`src/rtl/bcd_down_counter.sv`:
```
// Loadable, cascadable BCD down-counter with borrow-in/borrow-out and optional auto-reload.
// Counts one step per bin strobe while running; bout marks the underflow from all-zero.
//
// state   | meaning
// --------+--------------------------------------------------------------
// ST_IDLE | stopped; q holds, bin ignored
// ST_RUN  | counting; each bin decrements q, underflow reloads or finishes
// ST_DONE | underflowed with reload disabled; q = 0 until start or load
module bcd_down_counter #(
    parameter int DIGITS = 2,
    parameter bit RELOAD = 1'b1
) (
    input  logic                  clock,
    input  logic                  sclr,
    input  logic                  load,
    input  logic [4*DIGITS-1:0]   load_val,
    input  logic                  start,
    input  logic                  stop,
    input  logic                  bin,
    output logic [4*DIGITS-1:0]   q,
    output logic                  bout,
    output logic                  running,
    output logic                  done
);

    localparam int W = 4 * DIGITS;

    typedef enum logic [1:0] {
        ST_IDLE = 2'd0,
        ST_RUN  = 2'd1,
        ST_DONE = 2'd2
    } state_t;

    state_t         state_q, state_d;
    logic [W-1:0]   count_q, count_d;
    logic [W-1:0]   shadow_q, shadow_d;
    logic           running_q, running_d;
    logic           done_q, done_d;
    logic [W-1:0]   load_sat;
    logic [W-1:0]   count_dec;
    logic           borrow;
    logic           is_zero;

    // Out-of-range nibbles clamp to 9 so q never leaves valid BCD.
    always_comb begin
        load_sat = load_val;
        for (int i = 0; i < DIGITS; i++) begin
            if (load_val[4*i +: 4] > 4'd9) begin
                load_sat[4*i +: 4] = 4'd9;
            end
        end
    end

    always_comb begin
        borrow    = 1'b1;
        count_dec = count_q;
        for (int i = 0; i < DIGITS; i++) begin
            if (borrow) begin
                if (count_q[4*i +: 4] == 4'd0) begin
                    count_dec[4*i +: 4] = 4'd9;
                end else begin
                    count_dec[4*i +: 4] = count_q[4*i +: 4] - 4'd1;
                    borrow              = 1'b0;
                end
            end
        end
    end

    assign is_zero = (count_q == '0);

    always_comb begin
        state_d  = state_q;
        count_d  = count_q;
        shadow_d = shadow_q;
        done_d   = 1'b0;
        if (load) begin
            count_d  = load_sat;
            shadow_d = load_sat;
            state_d  = ST_IDLE;
        end else begin
            case (state_q)
                ST_IDLE: begin
                    if (start) begin
                        state_d = ST_RUN;
                    end
                end
                ST_RUN: begin
                    if (stop) begin
                        state_d = ST_IDLE;
                    end else if (bin) begin
                        if (!is_zero) begin
                            count_d = count_dec;
                        end else if (RELOAD) begin
                            count_d = shadow_q;
                        end else begin
                            count_d = '0;
                            state_d = ST_DONE;
                            done_d  = 1'b1;
                        end
                    end
                end
                ST_DONE: begin
                    if (start) begin
                        state_d = ST_RUN;
                    end
                end
                default: begin
                    state_d = ST_IDLE;
                end
            endcase
        end
        running_d = (state_d == ST_RUN);
    end

    always_ff @(posedge clock) begin
        if (sclr) begin
            state_q   <= ST_IDLE;
            count_q   <= '0;
            shadow_q  <= '0;
            running_q <= 1'b0;
            done_q    <= 1'b0;
        end else begin
            state_q   <= state_d;
            count_q   <= count_d;
            shadow_q  <= shadow_d;
            running_q <= running_d;
            done_q    <= done_d;
        end
    end

    assign q       = count_q;
    assign running = running_q;
    assign done    = done_q;
    assign bout    = bin & (state_q == ST_RUN) & is_zero;

endmodule

```
`config.mk`:
```
export PLATFORM = ihp-sg13g2
export DESIGN_NAME = bcd_down_counter
export DESIGN_NICKNAME = d
export VERILOG_FILES = /design/src/rtl/bcd_down_counter.sv
export SDC_FILE = /design/constraint.sdc
export NUM_CORES = 1
export LEC_CHECK = 0
export CORE_UTILIZATION = 40
export CTS_BUF_LIST = sg13g2_buf_4 sg13g2_buf_8 sg13g2_buf_16
export CTS_CLUSTER_SIZE = 5
export DETAILED_ROUTE_END_ITERATION = 10
export DONT_BUFFER_PORTS = 1
export PLACE_DENSITY_LB_ADDON = 0.25
export SKIP_LAST_GASP = 1
export SYNTH_ARGS = -nofsm -noshare
export SYNTH_HDL_FRONTEND = slang
export SYNTH_SLANG_ARGS = --single-unit
```
`constraint.sdc`:
```
create_clock -name clock -period 3.1 [get_ports clock]
set_clock_uncertainty 0.15 [all_clocks]
set_input_delay 0.31 -clock clock [delete_from_list [all_inputs] [get_ports clock]]
set_output_delay 0.31 -clock clock [all_outputs]
set_load 0.02 [all_outputs]
```
# After elaboration in Yosys (flattened, before gate mapping)
# Index checks and enable logic that the tools add are counted.
# classes
addsub,2
mul,0
div_mod_pow,0
magnitude_cmp,2
eq_ne,4
shifts,0
muxes,15
n_bitwise,2
n_reduce_logical,10
# op_table
operator,count
$mux 8,5
$mux 4,5
$gt 4x4->1 const B,2
$logic_not 4->1,2
$logic_not 8->1,1
$sub 4x1->4 const B,2
$mux 2,3
$eq 2x1->1 const B,2
$pmux 2 s2,1
$reduce_and 4->1,1
$reduce_bool 2->1,2
$reduce_and 3->1,1
$reduce_bool 3->1,1
$and 1x1->1,2
$eq 2x2->1 const B,1
$logic_not 2->1,1
$ne 2x2->1 const B,1
$reduce_or 2->1,1
$mux 1,1
# totals
reg_bits,19
latch_bits,0
ram_bits,0
mem_bits_ro,0
out_inout_bits,11
mem_count,0

# Logic depth before layout (Yosys ltp)
# Gate-level depths: netlist of run 1.
# logic_depth
word_depth,8
depth_mapped,5
depth_no_buf,5

# Least setup slack after synthesis of run 1
# Ideal clock, no wire load.
# synth_timing
path_type,flip-flop to flip-flop
startpoint,"reg count_q[0], in the netlist q[0]"
endpoint,"reg count_q[6], in the netlist q[6]"
setup_ps,119
t_arrival_ps,1125
required_time_ps,2831
setup_slack_ps,1706
stages_incl_launch_ff,6
path_buffers,0
path_cell_list,dfrbpq_1 > nor4_2 > nand4_1 > nor3_2 > mux2_1 > a21o_1
# synth_via
elab_chain_len,6
word_cells_on_any_way,10
# synth_rtl
element,line_no,text
"start, declared",35,"logic [W-1:0] count_q, count_d;"
"start signal, assigned",124,count_q <= count_d;
$logic_not 8->1,69,assign is_zero = (count_q == '0);
$mux 8,91,if (!is_zero) begin
$mux 8,90,end else if (bin) begin
$mux 8,88,if (stop) begin
$mux 8,81,case (state_q)
$mux 8,76,if (load) begin
# Parallel ways exist; a longest one is shown, timed or not. The select of a mux whose other input is x is not followed.
# A chain may end at the register's enable or synchronous reset.

# Worst setup path after layout of run 1
# layout_timing
startpoint,"reg count_q[4], in the netlist q[4]"
endpoint,out bout
# layout_via
elab_chain_len,2
# layout_rtl
element,line_no,text
$logic_not 8->1,69,
$and 1x1->1,134,assign bout = bin & (state_q == ST_RUN) & is_zero;
"end, declared",21,"output logic bout,"
# Every way passes these cells.

==> flow_summary.json, run 1 <==
{
  "status": "complete, no violations",
  "synth_comb_area_leader": "simple AND/OR/NAND/NOR gates",
  "final_cells": 140,
  "clkLatencyLatePin_ns": 0.19,
  "ios": 25,
  "ir_drop_uv": 976,
  "drv_fanout": 0,
  "crit_chain": "nor4_1, nand2_1, nor2_1",
  "core_mm2": 0.00432,
  "die-area_mm2": 0.0105,
  "start_kind": "flip-flop",
  "vias_per_cell": 6.36,
  "max_stage_delay_ns": 0.36,
  "cts_setup_buffers": 0,
  "drc": 0,
  "drive_above_1_share_pct": 5.71,
  "min_period_ns": 1.67,
  "n_antenna_cell": 0,
  "path_clk_slew_ns": 0.04,
  "synth.area.top_cells": "dfrbpq_1 48%, a21oi_1 6.0%, o21ai_1 5.5%",
  "crit_type": "flip-flop to output port",
  "drt-metal2-wl_um": 1930,
  "synth.distinct_cells": 29,
  "grt_pass1_vias": 897,
  "grt_pass1_wl_um": 5760,
  "crit_path_max_fanout": 8,
  "multi_input_area_um2": 864,
  "seq_area_frac_synth_pct": 48.4,
  "p_per_area_mw_per_mm2": 245,
  "area_growth_pct": 10.0,
  "wl_um": 3530,
  "fp.dieW_um": 103,
  "slew_viol_final": 0,
  "r2r_slack_ns": 1.49,
  "min_period_over_period_pct": 53.8,
  "crit_path_end_kind": "output port",
  "h-tree-depth": 2,
  "cts_tree": "built",
  "dr.max_layer_used": "Metal4",
  "synthMuxAreaShare_pct": 0.995,
  "rows": 17,
  "rsz0062_at_grt": "no",
  "cts.sinks": 18,
  "cts.path.max_buffers": 2,
  "first_pass_iters": 4,
  "cap_violations": 0,
  "ctsResizeCount": 0,
  "portBuffers": 0,
  "finalHoldViolations": 0,
  "layout.nets": 154,
  "register_area_um2": 882,
  "preCtsSetupSlack_ns": 1.50,
  "synthXorXnorAreaFrac_pct": 0,
  "synth_area_leader_cell": "dfrbpq_1",
  "cts-hold-fix-buffers": 0,
  "taps": 0,
  "die_height_um": 103,
  "grt_max_degree": 17,
  "vias": 890,
  "crit_arrival_ns": 1.21,
  "route.metal3.wl_um": 1550,
  "dp_hpwl_um": 2740,
  "synth_flop_cell": "dfrbpq_1",
  "synth_compound_area_share_pct": 20.0,
  "finalSetupViolations": 0,
  "avgRoutedWirePerCell_um": 25.2,
  "yosysWarnings": 1,
  "tightest_slew_ns": 0.345,
  "syn-cell-area_mm2": 0.00182,
  "fin_setup_tns_ns": 0,
  "dpl.cell_count": 133,
  "initial_core_util_pct": 42.2,
  "metal4_length_um": 47,
  "p_leak_nw": 150,
  "finalWorstSetupSlack_ns": 1.43,
  "maxSlewHeadroom_pct": 86.2,
  "synth_area_per_cell_um2": 15.3,
  "ys_seq_elements": 18,
  "cts_buffers": 5,
  "antenna_left": 0,
  "n_fill_cell": 267,
  "worstHoldPathType": "input pin to flip-flop",
  "track_usage_pct": 5.21,
  "crit_slowest_cell": "nor4_1",
  "synth_cells": 119,
  "antenna_found_initial": 0,
  "globalplace.congestion": 0.491,
  "yosysTopAreaCellShare_pct": 48.4,
  "cp.required_ns": 2.64,
  "cts_root_buffer": "buf_4",
  "drtIter0Drc": 39,
  "yosys.area_share.simple_pct": 26.4,
  "globalRouteOverflowTotal": 0,
  "fmax_mhz": 599
}
-- metal layers --
metal   up-vias  global-route usage [%]
Metal1      458                       -
Metal2      416                    13.4
Metal3       16                    8.15
Metal4        0                       0
Metal5        -                       0
-- placed cells by master, fill, tap and decap left out --
cell      Yosys  layout
o21ai_1      11      11
a22oi_1       3       3
a21oi_1      12      12
mux2_1        1       1
or2_1         1       1
nand2b_1      2       2
nand3b_1      1       1
a221oi_1      5       5
nand4_1       1       1
dfrbpq_1     18      18
buf_4         0       5
or4_1         1       1
nor3_2        1       1
nor4_2        1       1
and3_1        1       1
or3_1         1       1
nand3_1       1       1
nand2_1      12      12
nor2b_1       5       5
nor2_1       13      13
tielo         1       1
nor3_1        5       5
a21o_1        4       4
nor4_1        3       3
inv_1         6       8
tiehi         1      18
and2_1        3       3
buf_1         3       1
or2_2         1       1
-- cells by family after synthesis --
group	after synthesis
buffers and inverters	10
other	2
DFF	18
and+or+nand+nor	53
AOI/OAI and AO/OA	35
muxes	1
-- critical path, delay by kind of cell, from the launching register on --
| kind | cells | cell delay (ns) |
|---|---|---|
| flops | 1 | 0.29 |
| simple gates | 3 | 0.72 |
-- flip-flops by register name, summed over array words and instances, names as in the netlist --
signal / count
state_q: 1
running: 1
q: 8
shadow_q: 8
-- path summary, 6_finish.rpt --
kind,cells past startpoint,start,end
hold reg to reg,2,state_q[1],state_q[1]
setup / recovery,3,q[4],bout
setup reg to reg,5,q[0],q[6]
hold / removal,1,sclr,shadow_q[3]
-- synth_stat cells (2+ instances only) --
| cell type | instances |
|---|---|
| dfrbpq_1 | 18 |
| nor2_1 | 13 |
| a21oi_1 | 12 |
| nand2_1 | 12 |
| o21ai_1 | 11 |
| inv_1 | 6 |
| a221oi_1 | 5 |
| nor2b_1 | 5 |
| nor3_1 | 5 |
| a21o_1 | 4 |
| a22oi_1 | 3 |
| and2_1 | 3 |
| buf_1 | 3 |
| nor4_1 | 3 |
| nand2b_1 | 2 |
-- where the power goes --
part / switching, mW / internal, mW
clock: 0.0569 / 0.0612
sequential: 0.0122 / 0.326
combinational: 0.0196 / 0.0144
-- area by class of cell --
| cell class | count | area share, % |
|---|---|---|
| Timing Repair Buffer | 1 | 0.362 |
| Clock buffer | 5 | 3.62 |
| Inverter | 6 | 1.63 |
| Clock inverter | 2 | 0.542 |
| Tie cell | 19 | 6.87 |
| Sequential cell | 18 | 43.9 |
| Multi-Input combinational cell | 89 | 43.0 |
-- through the flow --
stage                     power [mW]  instance area [um2]  hold WS (ns)  util (%)
after CTS                      0.495                 2010        0.0178      46.5
after global placement         0.375                 1920         0.123      44.5
after floorplan                0.369                 1950         0.113         -
after detailed placement       0.376                 1920         0.129      44.5
after global routing           0.512                 2010        0.0106      46.5
final                          0.491                 2010        0.0181      46.5
Power figures use the tool's default switching activity.
==> inputs of run 2 (changes only) <==
==> constraint.sdc (replaced) <==
create_clock -name clock -period 1.4 [get_ports clock]
set_clock_uncertainty 0.15 [all_clocks]
set_input_delay 0.14 -clock clock [delete_from_list [all_inputs] [get_ports clock]]
set_output_delay 0.14 -clock clock [all_outputs]
set_load 0.02 [all_outputs]
==> run 2 against run 1 <==
- total power is 130% higher
- wire length is 22% higher
- cell count rose by 25%
- global-route usage increased by 0.80 points
- register-to-register slack lost 1.4 ns
- critical path depth up 4
- worst setup slack got worse by 1.4 ns
- die area did not move
- non-clock buffer count increased by 35
- highest routed layer is now Metal5
- sequential power grew 120%
- critical endpoint is now shadow_q[0]
==> flow_summary.json, run 2 (synthesis results as in run 1) <==
{
  "wl_um": 4300,
  "grt_max_degree": 11,
  "first_pass_iters": 4,
  "worstHoldStart": "load_val[7]",
  "die-area_mm2": 0.0105,
  "placed_area_mm2": 0.00201,
  "ios": 25,
  "path_clk_slew_ns": 0.04,
  "grt_pass1_wl_um": 6760,
  "final_cells": 175,
  "r2r_slack_ns": 0.14,
  "core_mm2": 0.00432,
  "n_antenna_cell": 0,
  "cp.required_ns": 1.33,
  "cap_violations": 0,
  "status": "complete, no violations",
  "cts_root_buffer": "buf_4",
  "crit_arrival_ns": 1.26,
  "finalHoldViolations": 0,
  "drv_fanout": 0,
  "crit_slowest_cell": "dlygate4sd3_1",
  "utilization_pct": 57.4,
  "crit_path_max_fanout": 8,
  "grtUsagemetal4_pct": 0.232,
  "use_metal3_pct": 8.98,
  "vias_per_cell": 5.92,
  "globalRouteOverflowTotal": 0,
  "final_common_cell": "dlygate4sd3_1",
  "fin_area_mm2": 0.00248,
  "fp.dieW_um": 103,
  "crit_chain": "inv_1, nor2_1, a21oi_1, dlygate4sd3_1, o21ai_1, dlygate4sd3_1, inv_1",
  "cts.sinks": 18,
  "finalSetupViolations": 0,
  "crit_path_end_kind": "flip-flop",
  "start_kind": "input pin",
  "timing.rr.end": "q[5]",
  "cts_tree": "built",
  "fmax_mhz": 754,
  "tightest_slew_ns": 0.306,
  "antenna_found_initial": 0,
  "slew_viol_final": 0,
  "h-tree-depth": 2,
  "globalplace.congestion": 0.490,
  "drive_above_1_share_pct": 5.14,
  "rows": 17,
  "hold_depth": 2,
  "worst-r2r-cell-count": 6,
  "taps": 0,
  "initial_core_util_pct": 42.2,
  "dpl.cell_count": 145,
  "area_growth_pct": 35.9,
  "dp_hpwl_um": 2940,
  "vias": 1036,
  "worstHoldPathType": "input pin to flip-flop",
  "grt_pass1_vias": 1041,
  "grt-busiest-layer": "Metal2",
  "min_period_ns": 1.33,
  "drtIter0Drc": 46,
  "cts.path.max_buffers": 2,
  "track_usage_pct": 6.01,
  "die_height_um": 103,
  "clkLatencyLatePin_ns": 0.19,
  "maxSlewHeadroom_pct": 87.8,
  "final_cell_mix": "22 x dlygate4sd3_1, 18 x dfrbpq_1, 18 x tiehi, 13 x nor2_1, 13 x buf_1",
  "cts_setup_buffers": 0,
  "crit_type": "input pin to flip-flop",
  "min_period_over_period_pct": 94.8,
  "timing.rr.start": "q[3]",
  "p_per_area_mw_per_mm2": 459,
  "layout.nets": 189,
  "antenna_left": 0,
  "ir_drop_uv": 3290,
  "drc": 0,
  "grt_use_metal2_pct": 15.8,
  "max_stage_delay_ns": 0.39,
  "cts_buffers": 5,
  "p_leak_nw": 127,
  "holdPathEnd": "q[7]",
  "avgRoutedWirePerCell_um": 24.6,
  "portBuffers": 0
}
-- run 2: worst max-delay path by stage --
stage | startpoint | to
after detailed placement | q[3] | q[6]
final | load | shadow_q[0]
after floorplan | q[0] | q[6]
after global placement | state_q[1] | q[3]
after CTS | sclr | state_q[1]
after global routing | q[4] | q[7]
-- run 2: worst max-delay path, delay by kind of cell --
family                 cells  cell delay, ns
buffers and inverters      4            0.89
AOI/OAI and AO/OA          2            0.11
and+or+nand+nor            1            0.13
-- run 2: layer usage --
metal / part of all wire [%] / up-vias / wire length [um]
Metal2: 50 / 455 / 2130
Metal4: 8.1 / 4 / 350
Metal3: 42 / 49 / 1810
Metal5: 0.19 / - / 8
Metal1: - / 528 / -
-- run 2: where the power goes --
group          switching (mW)  total (mW)  internal [mW]
registers             0.00922       0.732          0.723
clock network           0.123       0.258          0.135
logic                  0.0759       0.148         0.0726
total                   0.208        1.14          0.931
-- run 2: per-stage QoR --
step           setup WS [ns]  hold slack (ns)  total power [mW]  setup TNS (ns)
4_1_cts               0.0203          0.00246              1.14               0
6_report              0.0730          0.00256              1.14               0
2_1_floorplan        0.00568           0.0501             0.818               0
3_5_place_dp           0.168           0.0534             0.843               0
3_3_place_gp           0.185           0.0542             0.839               0
5_1_grt             -0.00331           0.0125              1.19        -0.00331
-- run 2: final cells by class --
class | instances | area [um2]
tie | 19 | 138
sequential | 18 | 882
timing repair buffer | 36 | 468
clock inverter | 2 | 10.9
multi-input combinational | 89 | 875
fill | 243 | 1840
clock buffer | 5 | 72.6
inverter | 6 | 32.7
-- run 2: timing repair --
| action | in CTS | in global routing |
|---|---|---|
| endpoints found under the hold margin | 18 | 0 |
| setup endpoints to repair | 0 | 2 |
| hold buffers | 23 | 0 |
| gates resized for setup | 0 | 2 |
==> inputs of run 3 (changes only) <==
--- a/config.mk
+++ b/config.mk
@@ -5,6 +5,7 @@
 export SDC_FILE = /design/constraint.sdc
 export NUM_CORES = 1
 export LEC_CHECK = 0
+export CORE_MARGIN = 25
 export CORE_UTILIZATION = 40
 export CTS_BUF_LIST = sg13g2_buf_4 sg13g2_buf_8 sg13g2_buf_16
 export CTS_CLUSTER_SIZE = 5
==> run 3 against run 2 <==
- core utilization fell by 0.18 points
- worst setup slack improved by 0.066 ns
- via count decreased by 0.48%
- non-clock buffer count down 2
- largest power group unchanged
- sequential cell count unchanged
- sequential share of layout area up 0.37 points
- sequential power about the same
- critical path depth fell by 1
- worst hold slack hardly changed
- cell count decreased by 1.1%
==> flow_summary.json, run 3 (synthesis results as in run 1) <==
{
  "p_leak_nw": 126,
  "drt-metal2-wl_um": 2370,
  "drtIter0Drc": 54,
  "finalWorstSetupSlack_ns": 0.139,
  "cts.sinks": 18,
  "core_mm2": 0.00429,
  "cap_violations": 0,
  "vias_per_cell": 5.96,
  "cts_buffers": 5,
  "rsz0062_at_grt": "no",
  "route.metal3.wl_um": 2000,
  "fmax_mhz": 793,
  "antenna_left": 0,
  "globalplace.congestion": 0.525,
  "grt_max_degree": 11,
  "maxSlewHeadroom_pct": 89.8,
  "die-area_mm2": 0.0138,
  "utilization_pct": 57.2,
  "min_period_over_period_pct": 90.1,
  "globalRouteOverflowTotal": 0,
  "initial_core_util_pct": 42.5,
  "avgRoutedWirePerCell_um": 25.6,
  "slew_viol_final": 0,
  "final_cell_mix": "18 x dfrbpq_1, 18 x tiehi, 17 x dlygate4sd3_1, 14 x buf_1, 13 x nor2_1",
  "finalSetupViolations": 0,
  "crit_type": "flip-flop to flip-flop",
  "portBuffers": 0,
  "vias": 1031,
  "cts.path.max_buffers": 2,
  "preCtsSetupSlack_ns": 0.158,
  "grt_pass1_wl_um": 6870,
  "cts_root_buffer": "buf_4",
  "crit_path_end_kind": "flip-flop",
  "finalHoldViolations": 0,
  "drv_fanout": 0,
  "track_usage_pct": 4.59,
  "area_growth_pct": 34.5,
  "grt_pass1_vias": 1008,
  "crit_arrival_ns": 1.19,
  "path_clk_slew_ns": 0.04,
  "start_kind": "flip-flop",
  "dp_hpwl_um": 3190,
  "die_height_um": 118,
  "min_period_ns": 1.26,
  "drive_above_1_share_pct": 6.36,
  "register_area_um2": 882,
  "antenna_found_initial": 0,
  "wl_um": 4420,
  "status": "complete, no violations",
  "tightest_slew_ns": 0.256,
  "taps": 0,
  "ios": 25,
  "fp.dieW_um": 118,
  "h-tree-depth": 2,
  "first_pass_iters": 4,
  "clkLatencyLatePin_ns": 0.19,
  "r2r_slack_ns": 0.14,
  "n_fill_cell": 243,
  "layout.nets": 187,
  "cts_tree": "built",
  "metal4_length_um": 54,
  "cts_setup_buffers": 0,
  "n_antenna_cell": 0,
  "multi_input_area_um2": 885,
  "ir_drop_uv": 3540,
  "rows": 17,
  "p_per_area_mw_per_mm2": 462,
  "crit_path_max_fanout": 5,
  "worstHoldPathType": "input pin to flip-flop",
  "cp.required_ns": 1.32,
  "fin_setup_tns_ns": 0,
  "drc": 0
}
-- run 3: cell count changes in the layout (fill, tap and decap cells not counted), sizes merged --
cell / before / now
buf: 18 / 20
dlygate4sd2: 1 / 2
dlygate4sd3: 22 / 17
-- run 3: metal layers --
layer | global-route usage (%) | part of all wire, % | vias to the layer above
Metal1 | - | - | 529
Metal2 | 11.6 | 54 | 486
Metal3 | 7.28 | 45 | 16
Metal4 | 0 | 1.2 | 0
Metal5 | 0 | 0 | -
-- run 3: area by class of cell --
cell class / count / area share (%)
repair buffers: 34 / 17.6
clock inverters: 2 / 0.444
multi-input cells: 89 / 36.1
clock buffers: 5 / 2.96
flip-flops and latches: 18 / 35.9
inverters: 6 / 1.33
tie cells: 19 / 5.62
-- run 3: worst paths after layout --
path	endpoint	cells after the start	from
setup / recovery	q[6]	6	running
hold reg to reg	shadow_q[4]	2	shadow_q[4]
setup reg to reg	q[6]	6	running
hold / removal	q[0]	2	load_val[0]
-- run 3: worst max-delay path, cell delays in order, from the launching register on --
cell      delay [ns]
dfrbpq_1        0.21
nor2b_1         0.15
nand4_1         0.13
buf_1           0.13
nor3_2          0.09
mux2_1          0.18
a21o_1          0.12
-- run 3: per-stage QoR --
stage / instances / cell area [um2] / hold WS (ns) / power (mW)
finish: 173 / 2450 / 0.00296 / 1.13
detailed placement: 146 / 2020 / 0.0542 / 0.843
floorplan: 136 / 1950 / 0.0501 / 0.818
CTS: 170 / 2380 / 0.00367 / 1.13
global route: 173 / 2450 / 0.0113 / 1.18
global placement: 146 / 2020 / 0.0536 / 0.840
-- run 3: repair_timing --
item	CTS	global route
gates resized for setup	0	7
hold endpoints to repair	18	2
hold buffers	17	2
setup endpoints to repair	0	2
-- run 3: power breakdown --
part	total [mW]	internal, mW	switching [mW]
sequential	0.732	0.723	0.00950
combinational	0.144	0.0659	0.0782
clock	0.256	0.135	0.120
